## config.mk

```make
export PLATFORM = ihp-sg13g2
export DESIGN_NAME = uart_buf_ctrl
export DESIGN_NICKNAME = d
export VERILOG_FILES = /design/src/rtl/uart_buf_ctrl_pkg.sv /design/src/rtl/byte_queue.sv /design/src/rtl/uart_buf_ctrl.sv
export SDC_FILE = /design/constraint.sdc
export NUM_CORES = 1
export LEC_CHECK = 0
export BUFFER_PORTS_ARGS = -buffer_cell sg13g2_buf_1
export CAP_MARGIN = 20
export CELL_PAD_IN_SITES_DETAIL_PLACEMENT = 1
export CELL_PAD_IN_SITES_GLOBAL_PLACEMENT = 2
export CORE_ASPECT_RATIO = 0.6
export CORE_MARGIN = 24
export CORE_UTILIZATION = 36
export DETAILED_ROUTE_END_ITERATION = 10
export PLACE_DENSITY_LB_ADDON = 0.05
export SLEW_MARGIN = 20
export SYNTH_ARGS = -nofsm -noshare
export SYNTH_HDL_FRONTEND = slang
export SYNTH_SLANG_ARGS = --single-unit
```

## constraint.sdc

```tcl
create_clock -name clk -period 1.5 [get_ports clk]
set_input_delay 0.225 -clock clk [delete_from_list [all_inputs] [get_ports clk]]
set_output_delay 0.225 -clock clk [all_outputs]
set_load 0.005 [all_outputs]
```

## src/rtl/uart_buf_ctrl_pkg.sv

```systemverilog
// Shared types and default sizes for the UART buffer controller.
package uart_buf_ctrl_pkg;
   localparam int DATA_BITS_DEF = 8;
   localparam int FIFO_DEF      = 4;

   typedef enum logic [1:0] {
      IDLE,
      START,
      WAIT_ACK,
      WAIT_DONE
   } tx_state_t;
endpackage

```

## src/rtl/byte_queue.sv

```systemverilog
// Shift-register byte queue: head at index 0, push appends at the tail,
// pop shifts toward the head; push and pop may happen in the same cycle.
module byte_queue
   import uart_buf_ctrl_pkg::*;
#(
   parameter int DATA_BITS = DATA_BITS_DEF,
   parameter int FIFO      = FIFO_DEF
) (
   input  logic                       clk,
   input  logic                       rst_n,
   input  logic                       push,
   input  logic [DATA_BITS-1:0]       push_data,
   input  logic                       pop,
   output logic [DATA_BITS-1:0]       q [0:FIFO-1],
   output logic [$clog2(FIFO+1)-1:0]  count,
   output logic                       full
);
   localparam int CNT_W = $clog2(FIFO+1);
   localparam logic [CNT_W-1:0] FULL_CNT = CNT_W'(FIFO);
   localparam logic [CNT_W-1:0] ONE      = CNT_W'(1);

   logic [DATA_BITS-1:0] q_nxt [0:FIFO-1];
   logic [CNT_W-1:0]     cnt_nxt;
   logic [CNT_W-1:0]     wr_idx;
   logic                 pop_ok;
   logic                 push_ok;

   assign pop_ok = pop && (count != '0);
   assign full   = (count == FULL_CNT);

   // A push while full is only accepted when a pop frees the tail slot.
   always_comb begin
      q_nxt   = q;
      push_ok = push && ((count != FULL_CNT) || pop_ok);
      if (pop_ok) begin
         for (int i = 0; i < FIFO-1; i++) q_nxt[i] = q[i+1];
         q_nxt[FIFO-1] = '0;
      end
      wr_idx = pop_ok ? (count - ONE) : count;
      if (push_ok) begin
         for (int i = 0; i < FIFO; i++) begin
            if (CNT_W'(i) == wr_idx) q_nxt[i] = push_data;
         end
      end
      cnt_nxt = count;
      if (push_ok && !pop_ok)      cnt_nxt = count + ONE;
      else if (!push_ok && pop_ok) cnt_nxt = count - ONE;
   end

   always_ff @(posedge clk or negedge rst_n) begin
      if (!rst_n) begin
         for (int i = 0; i < FIFO; i++) q[i] <= '0;
         count <= '0;
      end else begin
         q     <= q_nxt;
         count <= cnt_nxt;
      end
   end
endmodule

```

## src/rtl/uart_buf_ctrl.sv

```systemverilog
// UART buffer controller: TX queue drained through a handshake FSM toward a
// UART transmitter, plus an independent newest-first RX history.
module uart_buf_ctrl
   import uart_buf_ctrl_pkg::*;
#(
   parameter int DATA_BITS = DATA_BITS_DEF,
   parameter int FIFO      = FIFO_DEF
) (
   input  logic                       clk,
   input  logic                       rst_n,
   input  logic                       load_req,
   input  logic [DATA_BITS-1:0]       load_data,
   input  logic                       send_req,
   input  logic                       clr_rx,
   input  logic                       tx_ready,
   output logic                       tx_start,
   output logic [DATA_BITS-1:0]       tx_data,
   input  logic                       rx_valid,
   input  logic [DATA_BITS-1:0]       rx_data,
   output logic [DATA_BITS-1:0]       TXBUF [0:FIFO-1],
   output logic [DATA_BITS-1:0]       RXBUF [0:FIFO-1],
   output logic [$clog2(FIFO+1)-1:0]  tx_count,
   output logic [$clog2(FIFO+1)-1:0]  rx_count,
   output logic                       tx_full,
   output logic                       busy,
   output logic                       rx_overflow
);
   localparam int CNT_W = $clog2(FIFO+1);
   localparam logic [CNT_W-1:0] FULL_CNT = CNT_W'(FIFO);
   localparam logic [CNT_W-1:0] ONE      = CNT_W'(1);

   tx_state_t state;
   logic      pop;
   logic      more_left;

   assign pop       = (state == WAIT_DONE) && tx_ready;
   // A load in the pop cycle is always accepted, so it keeps the drain going.
   assign more_left = (tx_count > ONE) || load_req;
   assign tx_data   = TXBUF[0];

   byte_queue #(
      .DATA_BITS (DATA_BITS),
      .FIFO      (FIFO)
   ) u_tx_queue (
      .clk       (clk),
      .rst_n     (rst_n),
      .push      (load_req),
      .push_data (load_data),
      .pop       (pop),
      .q         (TXBUF),
      .count     (tx_count),
      .full      (tx_full)
   );

   always_ff @(posedge clk or negedge rst_n) begin
      if (!rst_n) begin
         state    <= IDLE;
         tx_start <= 1'b0;
         busy     <= 1'b0;
      end else begin
         tx_start <= 1'b0;
         case (state)
            IDLE: begin
               if (send_req && (tx_count != '0)) begin
                  state <= START;
                  busy  <= 1'b1;
               end
            end
            START: begin
               if (tx_ready) begin
                  tx_start <= 1'b1;
                  state    <= WAIT_ACK;
               end
            end
            WAIT_ACK: begin
               if (!tx_ready) state <= WAIT_DONE;
            end
            WAIT_DONE: begin
               if (tx_ready) begin
                  if (more_left) begin
                     state <= START;
                  end else begin
                     state <= IDLE;
                     busy  <= 1'b0;
                  end
               end
            end
            default: begin
               state <= IDLE;
               busy  <= 1'b0;
            end
         endcase
      end
   end

   // RX history: clear takes priority, but a byte arriving with the clear is kept.
   always_ff @(posedge clk or negedge rst_n) begin
      if (!rst_n) begin
         for (int i = 0; i < FIFO; i++) RXBUF[i] <= '0;
         rx_count    <= '0;
         rx_overflow <= 1'b0;
      end else if (clr_rx) begin
         for (int i = 0; i < FIFO; i++) RXBUF[i] <= '0;
         rx_overflow <= 1'b0;
         if (rx_valid) begin
            RXBUF[0] <= rx_data;
            rx_count <= ONE;
         end else begin
            rx_count <= '0;
         end
      end else if (rx_valid) begin
         RXBUF[0] <= rx_data;
         for (int i = 1; i < FIFO; i++) RXBUF[i] <= RXBUF[i-1];
         if (rx_count == FULL_CNT) rx_overflow <= 1'b1;
         else                      rx_count    <= rx_count + ONE;
      end
   end
endmodule

```

# After elaboration in Yosys (flattened, before gate mapping)

Index checks and enable logic that the tools add are counted.

Bits in registers: 75
Bits in latches: 0
Bits in writable memories: 0
ROM bits: 0
Bits of input ports: 23
Output and inout port bits: 82
Word-level logic and storage cells: 85
Memories: 0

Add/subtract/negate cells: 3
$mul: 0
Div/mod/pow operators: 0
Magnitude comparators: 1
Equal/unequal tests: 15
Shift operators: 0
Muxes and demuxes: 31
Bitwise operators: 0
Reductions and logical operators: 21

Operators with widths:

| operator            | number |
|---|---|
| $mux 32             | 4 |
| $mux 8              | 5 |
| $mux 3              | 6 |
| $ne 2x2->1 const B  | 6 |
| $mux 1              | 10 |
| $mux 2              | 4 |
| $pmux 2 s4          | 1 |
| $reduce_and 4->1    | 2 |
| $reduce_bool 2->1   | 4 |
| $add 3x1->3 const B | 2 |
| $eq 2x3->1 const A  | 2 |
| $eq 3x3->1 const B  | 2 |
| $logic_and 1x1->1   | 6 |
| $eq 2x2->1 const B  | 2 |
| $reduce_and 2->1    | 2 |
| $eq 1x3->1 const A  | 1 |
| $gt 3x1->1 const B  | 1 |
| $logic_not 3->1     | 1 |
| $ne 3x3->1 const B  | 1 |
| $reduce_bool 3->1   | 1 |
| $sub 3x1->3 const B | 1 |
| $eq 2x1->1 const B  | 1 |
| $logic_not 1->1     | 2 |
| $logic_not 2->1     | 1 |
| 2 further kinds     | 3 |

# Depth between registers and ports, before layout

Gate-level depths: netlist of run 1.

Depth after elaboration: 9
Mapped depth: 8
Depth with buffers taken out: 4

# Cells and area by module

From an unflattened synthesis of run 1, not the netlist that was laid out.

Cell total of the unflattened synthesis: 335
Area, all modules: 6,549.6 um2

Modules (own cells, without submodules):

| module        | times used | cells each | area an instance (um2) | sequential area each (um2) |
|---|---|---|---|---|
| byte_queue    | 1          | 159        | 3,378.4                | 1,714.6 |
| uart_buf_ctrl | 1          | 176        | 3,171.2                | 1,959.6 |

# Least setup slack after synthesis of run 1

No wires, ideal clock.

Kind: flip-flop to flip-flop
From: register state[1]
To: register u_tx_queue.q[18] in the netlist's numbering
Library setup time: 0.122 ns
Arrival time: 0.970 ns
Data required time: 1.378 ns
Path slack: 0.408 ns
Stages on the path, launching flop included: 8
Buffers on the path: 3
Clock period less this slack: 1.092 ns
Path through: dfrbpq_1 > buf_8 > nand3_1 > buf_4 > nor2_2 > buf_8 > mux2_1 > mux2_1

Longest elaborated chain between the ends: 7
Elaborated cells on any way between the ends: 10
Those cells by class: eq/ne: 2; mux: 4; reduce/logical: 4

RTL lines:

| what                     | line                | RTL |
|---|---|---|
| start: declaration       | uart_buf_ctrl.sv:32 | `tx_state_t state;` |
| start signal: assignment | uart_buf_ctrl.sv:57 | `state <= IDLE;` |
| start signal: assignment | uart_buf_ctrl.sv:65 | `state <= START;` |
| start signal: assignment | uart_buf_ctrl.sv:72 | `state <= WAIT_ACK;` |
| $eq 2x2->1 *             | uart_buf_ctrl.sv:36 | `assign pop = (state == WAIT_DONE) && tx_ready;` |
| $logic_and 1x1->1 *      | uart_buf_ctrl.sv:36 |  |
| $logic_and 1x1->1 *      | byte_queue.sv:28    | `assign pop_ok = pop && (count != '0);` |
| $mux 3                   | byte_queue.sv:39    | `wr_idx = pop_ok ? (count - ONE) : count;` |
| $eq 1x3->1               | byte_queue.sv:42    | `if (CNT_W'(i) == wr_idx) q_nxt[i] = push_data;` |
| $mux 8                   | byte_queue.sv:42    |  |
| $mux 32 *                | byte_queue.sv:40    | `if (push_ok) begin` |
| end signal: assignment   | byte_queue.sv:55    | `q <= q_nxt;` |
| end: declaration         | byte_queue.sv:14    | `output logic [DATA_BITS-1:0] q [0:FIFO-1],` |

Mark *: on every way between the ends. The rest lies on a longest branch, timed or not.
A chain may end at the register's enable or synchronous reset.

# Final worst setup path of run 1

From: register state[0]
To: register u_tx_queue.q[16] in the netlist's numbering

The elaborated chain is that of the path after synthesis.

==> summary by stage, run 1 <==
Setup path
The data arrival time of the critical path is about 1.5 ns. By instance count, the cell type seen most on the critical path is sg13g2_nand3_1. Together, buffers and inverters on the worst path number 0.

The required time at the endpoint of the critical path is between 1.5 and 2 ns. The type of destination of the critical path is a flip-flop. The critical path goes through nand3_1 -> mux2_2 -> nand3_1 -> mux2_1. The startpoint-to-endpoint class of the critical path is reg2reg.

In this run the worst path has a maximum fanout of 8. The worst register-to-register path begins at state[0]$_DFFE_PN0P_. Grouping stages by cell kind, the critical path spends the most delay in simple AND/OR/NAND/NOR gates. The length in cells of the worst reg-to-reg path is 4. The worst setup path is launched from a flip-flop. In this run the register-to-register setup slack is ~0.17 ns. The source of the critical timing path is state[0]$_DFFE_PN0P_. The delay of the slowest critical-path stage is 0.46 ns. The library cell contributing the largest single delay on the critical path is sg13g2_nand3_1. In this run the critical register-to-register path is captured at u_tx_queue.q[16]$_DFF_PN0_.

Synth
The warning count from the yosys run is 1. Synthesis produced a netlist with a net count of 350. In the synthesized netlist, the cells that appear most often are 75 x sg13g2_dfrbpq_1, 54 x sg13g2_mux2_1, 28 x sg13g2_a21oi_1, 28 x sg13g2_nand2_1, 26 x sg13g2_nand2b_1. Among all cell types in the netlist, the one instantiated most often is sg13g2_dfrbpq_1.

The number of register bits inferred by synthesis is 75. Synthesis produced 327 cells. Averaged over all synthesized cells, the footprint is 19.9 um^2. Yosys attributes the largest share of cell area to sg13g2_dfrbpq_1 56%, sg13g2_mux2_1 15%, sg13g2_a21oi_1 3.9%, sg13g2_nand2b_1 3.6%, sg13g2_nand2_1 3.1%. After synthesis the cells add up to 6510 um^2. The synthesized design spends more area on one cell type than any other, namely sg13g2_dfrbpq_1. After synthesis, the largest area contributor takes up a little under three fifths of total cell area. The fraction of the yosys area taken by sequential cells is roughly 56%. The number of library cell types mapped by synthesis is 29. For this run, the leading register cell type out of synthesis is sg13g2_dfrbpq_1.

Floorplan
The flow inserted 0 tap cells. The die extent in y is ~150 um. The number of standard-cell rows in the floorplan is 26. The total area inside the core boundary comes to about 17000 um^2. The initial core utilization is 38.2%. The x dimension of the die is about 220 um.

The die covers about 34000 um^2. In this run the count of I/O pins placed on the die edge is about 110.

Global route
The overall routing resource usage is under 10%. The initial antenna violation count came to 0. The maximum number of pins on one net before global-route repair is 17. The first global-routing pass estimated approximately 22 mm of wire. The number of global-route vias before repair is between 3000 and 4000. Summed over all layers, the global routing overflow is 0.

Layout
The post-route netlist has 7.66% of its cells at a drive strength greater than 1. The final layout contains 490 nets. The multi-input logic area is approximately 2400 um^2. Counting the fill cells in the layout gives roughly 1100. The diode insertion count for antenna repair is 0. Across the whole layout, storage elements account for about 3700 um^2.

The post-layout instance area is between 8000 and 9000 um^2. Relative to the synthesized area, the layout overhead comes to 24.4%.

Detailed routing
The routed layout has 2718 vias. After detailed routing, the number of vias per cell comes to slightly below 6. The total wirelength of the detailed-routed design is around 14 mm. After detailed routing, the average wire length per cell comes to 30.2 um. The count of nets left with antenna violations after detail routing is 0. For this block, the initial DRC count from the detailed router was around 110.

The detailed-routing iteration count for the pre-antenna-repair pass is 3. For this run, design rule violations remaining after detail routing come to 0.

Clocking
TritonCTS built the clock tree. After clock tree synthesis, the flow added hold-fix buffers numbering 0. The clock latency reported for the late side of the worst-skew pair is ~0.30 ns.

Clock-pin slew was measured on the worst setup and hold paths at about 0.030 ns. Counting every sink on the clock net gives 75. The longest clock path from root to sink contains 2 buffers. The number of levels in the clock H-tree is 4. The number of buffers created by CTS is 17.

The clock tree root driver cell is sg13g2_buf_8.

Hold path
The type of the most critical hold path is in2reg. The start point of the worst min-delay path is rx_data[6]. The hold path depth is 3. The worst hold path terminates at RXBUF[30]$_DFFE_PN0P_.

Power
The portion of total power attributed to combinational logic is between 20% and 30%. Of the total power, the share spent switching nets is around 22%. The leakage power of the design is 0.568 uW.

The internal power contribution is 6100 uW. Dividing total power by cell area gives a power density of a little under 1000 nW/um^2. The design draws about 7800 uW. Per report_power, the sequential group accounts for approximately 48% of the total. For this design the total switching power over the nets is 1680 uW. The maximum resistive drop on vdd is about 11000 uV. The share of total power dissipated in the clock network is between 20% and 30%.

Job
The number of max-capacitance violations reported is 0.

Run status
The run finished, with violations left. The checks that failed: fanout limit.

STA
The final count of pins violating max slew was 0. The tightest slew margin relative to the limit is slightly below 80%. The final clock period utilization by the worst path is about nine tenths. The number of max-fanout violations in the final report was 1. The total negative slack is 0 ns.

Setup repair after global routing left no endpoint under its margin. The number of failing setup endpoints in the final timing report is 0. The number of failing hold endpoints at the final stage came to 0. The shortest period the worst path allows is about 1.3 ns.

Clock skew on the completed layout was measured at 0.00868 ns. Timing would allow up to ~750 MHz. The transition time at the pin with the least slew margin is 0.563 ns.

Placed design
In this run the tool buffered the top-level ports with 104 buffer cells. The placer's final routability congestion estimate is between 0.4 and 0.5. The area after detailed placement is around 7300 um^2. The total half-perimeter wirelength after legalization and detailed placement is 11.4 mm.
-- registers in the layout, indices dropped and copies added, names as in the netlist --
register / cells
u_tx_queue.count: 3
tx_start: 1
busy: 1
RXBUF: 32
u_tx_queue.q: 32
state: 2
rx_overflow: 1
rx_count: 3
-- cell families after synthesis --
logic type / count (synthesis) / synth area share [%]
buffers and inverters: 48 / 6.64
AND/OR/NAND/NOR: 97 / 13.0
XOR/XNOR: 5 / 1.12
multiplexers: 57 / 16.0
flip-flops: 75 / 56.5
AO/OA/AOI/OAI: 45 / 6.77
-- layout by cell type, fill, tap and decap left out --
cell type / count
sg13g2_dfrbpq_1: 75
sg13g2_xnor2_1: 2
sg13g2_or2_1: 3
sg13g2_a21oi_1: 28
sg13g2_buf_1: 141
sg13g2_inv_1: 22
sg13g2_and3_1: 1
sg13g2_buf_4: 2
sg13g2_mux2_1: 54
sg13g2_nor4_1: 1
sg13g2_nor3_2: 2
sg13g2_mux2_2: 3
sg13g2_a221oi_1: 2
sg13g2_o21ai_1: 5
sg13g2_nand4_1: 1
sg13g2_buf_16: 16
sg13g2_nor2_1: 7
sg13g2_nor2_2: 1
sg13g2_and2_1: 2
sg13g2_a21oi_2: 1
sg13g2_and4_2: 1
sg13g2_a22oi_1: 9
sg13g2_nand2_1: 28
sg13g2_xor2_1: 3
sg13g2_buf_2: 8
sg13g2_nand2b_1: 26
sg13g2_buf_8: 2
sg13g2_nor2b_1: 12
sg13g2_nand3_1: 7
sg13g2_nor3_1: 5
-- layout make-up --
class                      count  area share [%]
sequential                    75            45.4
multi-input combinational    204            29.7
timing repair buffer         152            14.2
clock buffer                  17            9.26
inverter                      17            1.14
clock inverter                 5           0.336
-- tightest hold or removal path, cell delays in order --
cell	delay [ns]
sg13g2_buf_1	0.05
sg13g2_a22oi_1	0.08
sg13g2_inv_1	0.03
-- worst max-delay path by stage --
stage          slack (ns)  depth (start not counted)                    endpoint
2_1_floorplan        0.41                          7  u_tx_queue.q[18]$_DFF_PN0_
3_3_place_gp         0.05                          6  u_tx_queue.q[11]$_DFF_PN0_
3_5_place_dp         0.05                          6  u_tx_queue.q[13]$_DFF_PN0_
4_1_cts               0.1                          5  u_tx_queue.q[10]$_DFF_PN0_
5_1_grt              0.04                          4  u_tx_queue.q[16]$_DFF_PN0_
6_report             0.17                          4  u_tx_queue.q[16]$_DFF_PN0_
-- power by group through the flow --
stage	Combinational, uW	Sequential [uW]	Clock (uW)
detailed placement	1800	3780	0
floorplan	1290	3700	0
global route	1990	3820	2400
global placement	1790	3770	0
finish	1770	3750	2270
CTS	1820	3760	2310
-- stage by stage --
step	utilization (%)	hold slack [ns]	setup slack (ns)	instances
5_1_grt	47.5	0.118	0.0357	470
3_3_place_gp	42.9	0.277	0.0480	447
6_report	47.5	0.135	0.167	470
4_1_cts	47.4	0.116	0.0984	469
3_5_place_dp	42.9	0.277	0.0454	447
2_1_floorplan	-	0.269	0.408	327
-- metal layers --
layer	global-route usage (%)	wire length, um
Metal3	10.3	6930
Metal2	13.1	7280
Metal4	0	0
Metal5	0	0
-- timing repair --
action | in CTS | in global routing
setup buffers | 0 | 1
endpoints found under the hold margin | 0 | 0
endpoints found under the setup margin | 0 | 2
resized for setup | 0 | 0
No activity file was read; power rests on OpenSTA's default activity.
==> inputs of run 2 (changes only) <==
--- a/config.mk
+++ b/config.mk
@@ -14,6 +14,7 @@
 export CORE_UTILIZATION = 36
 export DETAILED_ROUTE_END_ITERATION = 10
 export PLACE_DENSITY_LB_ADDON = 0.05
+export REMOVE_ABC_BUFFERS = 1
 export SLEW_MARGIN = 20
 export SYNTH_ARGS = -nofsm -noshare
 export SYNTH_HDL_FRONTEND = slang
==> run 2 against run 1 <==
Core utilization is 0.40 points higher; largest cell class unchanged; largest power group unchanged; the flow still finishes with violations (fanout limit); global-route usage is 0.069 points higher; total power is 0.27% higher; sequential cell count stayed put; clock-buffer cell count stayed put.
==> summary by stage, run 2 (synthesis gave the netlist of run 1 again) <==
STA
The number of max-fanout violations in the final report is 1 (unchanged). The transition time at the pin with the least slew margin is 0.324 ns (was 0.563 ns). The maximum achievable frequency was 753 MHz (was 750 MHz).

The number of failing hold endpoints at the final stage came to 0 (unchanged). The number of failing setup endpoints in the final timing report is 0 (unchanged). The total negative slack is 0 ns (unchanged). The final clock period utilization by the worst path is 88.5% (was 88.9%).

Unrepaired setup endpoints after global routing: no (unchanged). The final count of pins violating max slew was 0 (unchanged). The clock tree skew after final layout is 0.00536 ns (was 0.00868 ns). The tightest slew margin relative to the limit is 87.1% (was 77.6%). The shortest period the worst path allows came to 1.33 ns (about the same).

Layout
The post-layout instance area is 8160 um^2 (was 8090 um^2). Top Registers: RXBUF x32, u_tx_queue.q x32 (unchanged). Most frequent cells in the layout: 133 x sg13g2_buf_1, 75 x sg13g2_dfrbpq_1, 54 x sg13g2_mux2_1 (was 141 x sg13g2_buf_1, 75 x sg13g2_dfrbpq_1, 54 x sg13g2_mux2_1). The final-layout fill cell count was 1105 (was 1139). The diode insertion count for antenna repair is 0 (unchanged). The fraction of final layout cells sized beyond drive strength 1 is 8.97% (was 7.66%).

The most common library cell in the layout ignoring fill and taps is sg13g2_buf_1 (unchanged). The final-stage net count is 488 (was 490). The relative area change from synthesis to final layout is 25.4% (was 24.4%).

Hold path
The start point of the worst min-delay path is rx_data[6] (unchanged). The type of the most critical hold path is in2reg (unchanged).

Power
The portion of total power attributed to combinational logic is 22.7% (about the same). The net load switching power is 1700 uW (was 1680 uW). The sequential power share is 48.2% (was 48.1%). The maximum resistive drop on vdd is 13300 uV (was 10900 uV). The leakage power of the design was 0.576 uW (was 0.568 uW). The switching part of the total power is 21.8% (was 21.6%). The power per standard cell area was 957 nW/um^2 (was 962 nW/um^2). The internal power contribution is 6110 uW (was 6100 uW). The clock share of power is 29.1% (was 29.2%).

Setup path
The data arrival time of the critical path is 1.50 ns (about the same). The source of the critical timing path is state[0]$_DFFE_PN0P_ (unchanged). The type of origin of the critical path is a flip-flop (unchanged). The worst reg2reg path startpoint is state[0]$_DFFE_PN0P_ (unchanged). The startpoint-to-endpoint class of the critical path is reg2reg (unchanged). The type of destination of the critical path is a flip-flop (unchanged). The maximum net fanout on the critical path was 8 (unchanged).

The required time at the endpoint of the critical path is 1.67 ns (about the same).

Detailed routing
The post-route Metal2 wirelength came to 7.64 mm (was 7.28 mm). The count of nets left with antenna violations after detail routing came to 0 (unchanged). The number of vias in the routed layout is 2674 (was 2718). The post-detailed-route DRC marker count is 0 (unchanged). The wire length per cell after detailed routing is 30.8 um (was 30.2 um). The Metal4 wire length was 21 um (was 0 um). The detailed-routing iteration count for the pre-antenna-repair pass is 4 (was 3). The number of DRC markers in iteration 0 is 88 (was 112).

The number of vias per cell after detailed routing is 5.71 (was 5.78). The total wirelength of the detailed-routed design came to 14.4 mm (was 14.2 mm). The top metal layer carrying routed signals is Metal5 (was Metal3). The routed length on Metal3 is 6.76 mm (was 6.93 mm).

Floorplan
The number of primary I/O pins is 105 (unchanged). The number of standard-cell rows in the floorplan is 26 (unchanged). The count of inserted tapcells is 0 (unchanged). The initial core utilization is 38.2% (unchanged).

The area of the placeable core is 17000 um^2 (unchanged). The die extent in y is 152 um (unchanged). The x dimension of the die came to 222 um (unchanged). The full die area is 33700 um^2 (unchanged).

Clocking
The clock latency reported for the late side of the worst-skew pair is 0.29 ns (was 0.30 ns). The clock tree from TritonCTS was done (unchanged). The clock tree root driver cell is sg13g2_buf_8 (unchanged). The number of buffers created by CTS is 17 (unchanged). The post-cts gate resize count is 0 (unchanged). The number of setup buffers added after CTS is 0 (unchanged).

The post-cts hold buffer count is 0 (unchanged). The number of sinks driven by the clock tree came to 75 (unchanged). The maximum buffer depth of the clock tree is 2 (unchanged). The register clock-pin slew on the reported worst setup and hold paths is 0.03 ns (about the same).

The number of levels in the clock H-tree is 4 (unchanged).

Global route
The total congestion overflow was 0 (unchanged). The first-pass GRT wire length is 22.2 mm (was 22.0 mm). The maximum number of pins on one net before global-route repair came to 17 (unchanged). The overall routing resource usage came to 5.87% (was 5.80%). The initial antenna violation count is 0 (unchanged). The number of global-route vias before repair is 3087 (was 3117).

Job
The number of max-capacitance violations reported is 0 (unchanged).

Run status
Result of the run: complete, but fails checks (unchanged). Violated checks: fanout limit (unchanged).

Placed design
The placer's final routability congestion estimate is 0.498 (was 0.492). The area after detailed placement is 7380 um^2 (was 7300 um^2). The total half-perimeter wirelength after legalization and detailed placement was 11.3 mm (was 11.4 mm). The number of I/O port buffers is 104 (unchanged).
## run 2: cell count changes in the layout (fill, tap and decap cells not counted)
| cell | before | now |
|---|---|---|
| sg13g2_buf_1 | 141 | 133 |
| sg13g2_buf_8 | 2 | 7 |
| sg13g2_buf_2 | 8 | 9 |
## run 2: layout make-up
type                    instances  area [um^2]  share of cell area, %
multi-input cells             204         2400                   29.4
repair buffers                150         1220                   14.9
clock inverters                 5         27.2                  0.333
inverters                      17         92.5                   1.13
clock buffers                  17          749                   9.18
flip-flops and latches         75         3670                   45.0
## run 2: path summary, 6_finish.rpt
check                                                  endpoint  slack, ns  cells past startpoint
worst max-delay path                 u_tx_queue.q[29]$_DFF_PN0_       0.17                      6
worst min-delay path                      RXBUF[30]$_DFFE_PN0P_       0.13                      3
worst max register to register       u_tx_queue.q[29]$_DFF_PN0_       0.17                      6
worst min register to register          rx_overflow$_DFFE_PN0P_       0.29                      2
max in group asynchronous            u_tx_queue.q[15]$_DFF_PN0_       0.89                      3
min in group asynchronous       u_tx_queue.count[1]$_DFFE_PN0P_       0.35                      1
## run 2: metrics by stage
step | util (%) | hold WS [ns] | std cells | total power, uW | setup WS (ns)
after floorplan | - | 0.268 | 296 | 4790 | -0.259
after global placement | 43.4 | 0.272 | 446 | 5580 | 0.0931
after detailed placement | 43.4 | 0.295 | 446 | 5610 | 0.0633
after CTS | 47.9 | 0.105 | 468 | 7920 | 0.156
after global routing | 47.9 | 0.0997 | 468 | 8220 | 0.0776
final | 47.9 | 0.132 | 468 | 7810 | 0.172
## run 2: metal layers
metal / GRT usage (%) / vias up
Metal5: 0 / -
Metal4: 0 / 2
Metal3: 9.99 / 8
Metal2: 13.8 / 1229
Metal1: - / 1435
## run 2: worst max-delay path: stages, from the launching register on
cell	delay, ns
sg13g2_dfrbpq_1	0.22
sg13g2_nand3_1	0.28
sg13g2_nor2_2	0.15
sg13g2_buf_8	0.11
sg13g2_buf_2	0.14
sg13g2_mux2_1	0.19
sg13g2_mux2_1	0.12
## run 2: power groups by stage
| stage | clock network [uW] | logic [uW] | registers, uW |
|---|---|---|---|
| 2_1_floorplan | 0 | 1030 | 3760 |
| 3_3_place_gp | 0 | 1780 | 3800 |
| 3_5_place_dp | 0 | 1820 | 3800 |
| 4_1_cts | 2310 | 1830 | 3780 |
| 5_1_grt | 2390 | 1990 | 3840 |
| 6_report | 2270 | 1770 | 3760 |
==> inputs of run 3 (changes only) <==
--- a/config.mk
+++ b/config.mk
@@ -5,14 +5,14 @@
 export SDC_FILE = /design/constraint.sdc
 export NUM_CORES = 1
 export LEC_CHECK = 0
-export BUFFER_PORTS_ARGS = -buffer_cell sg13g2_buf_1
 export CAP_MARGIN = 20
 export CELL_PAD_IN_SITES_DETAIL_PLACEMENT = 1
 export CELL_PAD_IN_SITES_GLOBAL_PLACEMENT = 2
 export CORE_ASPECT_RATIO = 0.6
-export CORE_MARGIN = 24
-export CORE_UTILIZATION = 36
+export CORE_MARGIN = 22
+export CORE_UTILIZATION = 41
 export DETAILED_ROUTE_END_ITERATION = 10
+export DONT_BUFFER_PORTS = 1
 export PLACE_DENSITY_LB_ADDON = 0.05
 export REMOVE_ABC_BUFFERS = 1
 export SLEW_MARGIN = 20
==> run 3 against run 2 <==
The flow still finishes with violations (fanout limit); sequential cell count unchanged; combinational power fell by 26%; total power shrank 4.4%; die area is 13% lower; clock skew is 0.0013 ns lower; clock power barely moved; largest cell class unchanged; final cell count fell by 27%.
==> summary by stage, run 3 (synthesis gave the netlist of run 1 again) <==
Layout
Most frequent cells in the layout: 75 x sg13g2_dfrbpq_1, 54 x sg13g2_mux2_1, 28 x sg13g2_nand2_1, 28 x sg13g2_a21oi_1, 26 x sg13g2_nand2b_1 (was 133 x sg13g2_buf_1, 75 x sg13g2_dfrbpq_1, 54 x sg13g2_mux2_1). The relative area change from synthesis to final layout was 9.82% (was 25.4%). The fraction of the core area covered by cells at the end of the flow is 46.6% (was 47.9%).

The most common library cell in the layout ignoring fill and taps is sg13g2_dfrbpq_1 (was sg13g2_buf_1). The final-layout fill cell count is 942 (was 1105). Top Registers: RXBUF x32, u_tx_queue.q x32 (unchanged). The fraction of final layout cells sized beyond drive strength 1 is 9.97% (was 8.97%). The diode insertion count for antenna repair is 0 (unchanged). The final-stage net count is 361 (was 488).

Floorplan
The x dimension of the die is 207 um (was 222 um). The area of the placeable core is 15300 um^2 (was 17000 um^2). The die extent in y is 142 um (was 152 um). The number of primary I/O pins was 105 (unchanged). The initial core utilization is 42.4% (was 38.2%). The count of inserted tapcells is 0 (unchanged). The full die area is 29300 um^2 (was 33700 um^2). The number of standard-cell rows in the floorplan came to 25 (was 26).

STA
The clock tree skew after final layout is 0.00408 ns (was 0.00536 ns). The number of failing hold endpoints at the final stage was 0 (unchanged). The number of failing setup endpoints in the final timing report is 0 (unchanged). The tightest slew margin relative to the limit is 86.0% (was 87.1%). The shortest period the worst path allows is 1.26 ns (was 1.33 ns). The total negative slack is 0 ns (unchanged). The maximum achievable frequency was 794 MHz (was 753 MHz).

The transition time at the pin with the least slew margin came to 0.351 ns (was 0.324 ns). Unrepaired setup endpoints after global routing: no (unchanged). The final count of pins violating max slew is 0 (unchanged). The final clock period utilization by the worst path is 83.9% (was 88.5%). The number of max-fanout violations in the final report is 1 (unchanged).

Power
The leakage power of the design is 0.537 uW (was 0.576 uW). The maximum resistive drop on vdd was 8230 uV (was 13300 uV). The total chip power is 7460 uW (was 7810 uW). The power per standard cell area is 1040 nW/um^2 (was 957 nW/um^2).

Detailed routing
The wire length per cell after detailed routing is 37.9 um (was 30.8 um). The post-route Metal2 wirelength was 6.50 mm (was 7.64 mm). The count of nets left with antenna violations after detail routing came to 0 (unchanged).

The number of vias in the routed layout is 2271 (was 2674). The routed length on Metal3 is 6.37 mm (was 6.76 mm). The top metal layer carrying routed signals is Metal4 (was Metal5). The total wirelength of the detailed-routed design is 12.9 mm (was 14.4 mm).

The detailed-routing iteration count for the pre-antenna-repair pass is 4 (unchanged). The post-detailed-route DRC marker count was 0 (unchanged). The number of DRC markers in iteration 0 was 118 (was 88). The Metal4 wire length is 36 um (was 21 um). The number of vias per cell after detailed routing was 6.66 (was 5.71).

Clocking
The number of buffers created by CTS was 17 (unchanged). The register clock-pin slew on the reported worst setup and hold paths was 0.03 ns (about the same). The number of levels in the clock H-tree was 4 (unchanged). The number of setup buffers added after CTS is 0 (unchanged). The clock tree from TritonCTS is done (unchanged). The clock tree root driver cell is sg13g2_buf_8 (unchanged).

The clock latency reported for the late side of the worst-skew pair is 0.29 ns (about the same). The maximum buffer depth of the clock tree was 2 (unchanged). The number of sinks driven by the clock tree was 75 (unchanged).

Global route
The overall routing resource usage is 6.04% (was 5.87%). The maximum number of pins on one net before global-route repair is 76 (was 17). The number of global-route vias before repair was 2550 (was 3087). The total congestion overflow is 0 (unchanged). The initial antenna violation count is 0 (unchanged). The first-pass GRT wire length came to 19.1 mm (was 22.2 mm).

Setup path
The type of destination of the critical path is a flip-flop (unchanged). The type of origin of the critical path is a flip-flop (unchanged). The required time at the endpoint of the critical path is 1.68 ns (was 1.67 ns). The maximum net fanout on the critical path came to 8 (unchanged). The startpoint-to-endpoint class of the critical path was reg2reg (unchanged).

The data arrival time of the critical path is 1.44 ns (was 1.50 ns).

Placed design
The number of I/O port buffers is 0 (was 104). The placer's final routability congestion estimate is 0.509 (was 0.498). The total half-perimeter wirelength after legalization and detailed placement is 8.97 mm (was 11.3 mm).

Run status
Result of the run: complete, but fails checks (unchanged). Violated checks: fanout limit (unchanged).

Job
The number of max-capacitance violations reported is 0 (unchanged).

Hold path
The type of the most critical hold path was in2async (was in2reg).
-- run 3: final cells by class --
class	count	area, um^2	area share [%]
Timing Repair Buffer	23	201	2.82
Inverter	17	92.5	1.30
Sequential cell	75	3670	51.4
Clock buffer	17	749	10.5
Clock inverter	5	27.2	0.381
Multi-Input combinational cell	204	2400	33.6
-- run 3: worst max-delay path: stages (launching register included) --
cell	delay, ns
sg13g2_dfrbpq_1	0.21
sg13g2_nand3_1	0.19
sg13g2_nor2_2	0.23
sg13g2_buf_2	0.21
sg13g2_mux2_1	0.19
sg13g2_mux2_1	0.11
-- run 3: where the power goes --
part	internal (uW)	switching [uW]	total, uW
clock network	1600	686	2290
registers	3480	389	3870
logic	821	486	1310
total	5900	1560	7460
-- run 3: what timing repair did --
item,4_1_cts,5_1_grt
resized for setup,0,0
endpoints found under the hold margin,21,0
hold buffers,2,0
-- run 3: layer usage --
metal / vias up / track usage, %
Metal1: 1179 / -
Metal2: 1086 / 13.7
Metal3: 6 / 10.8
Metal4: 0 / 0.0155
Metal5: - / 0
-- run 3: per-stage QoR --
| stage | worst slack, ns | std cells | cell area (um^2) | hold slack (ns) |
|---|---|---|---|---|
| after floorplan | -0.259 | 296 | 6170 | 0.268 |
| after global placement | 0.247 | 314 | 6310 | 0.292 |
| after detailed placement | 0.212 | 314 | 6310 | 0.292 |
| after CTS | 0.219 | 338 | 7120 | 0.0304 |
| after global routing | 0.136 | 341 | 7150 | 0.0273 |
| final | 0.241 | 341 | 7150 | 0.0357 |
-- run 3: final timing paths --
kind                       slack (ns)               startpoint                              end  cells past startpoint
setup / recovery                 0.24     state[0]$_DFFE_PN0P_       u_tx_queue.q[31]$_DFF_PN0_                      5
hold / removal                   0.04                    rst_n  u_tx_queue.count[0]$_DFFE_PN0P_                      0
setup reg to reg                 0.24     state[0]$_DFFE_PN0P_       u_tx_queue.q[31]$_DFF_PN0_                      5
hold reg to reg                  0.30  rx_overflow$_DFFE_PN0P_          rx_overflow$_DFFE_PN0P_                      2
max in group asynchronous        1.38                    rst_n            RXBUF[18]$_DFFE_PN0P_                      0
min in group clk                 0.05                 tx_ready               tx_start$_DFF_PN0_                      2
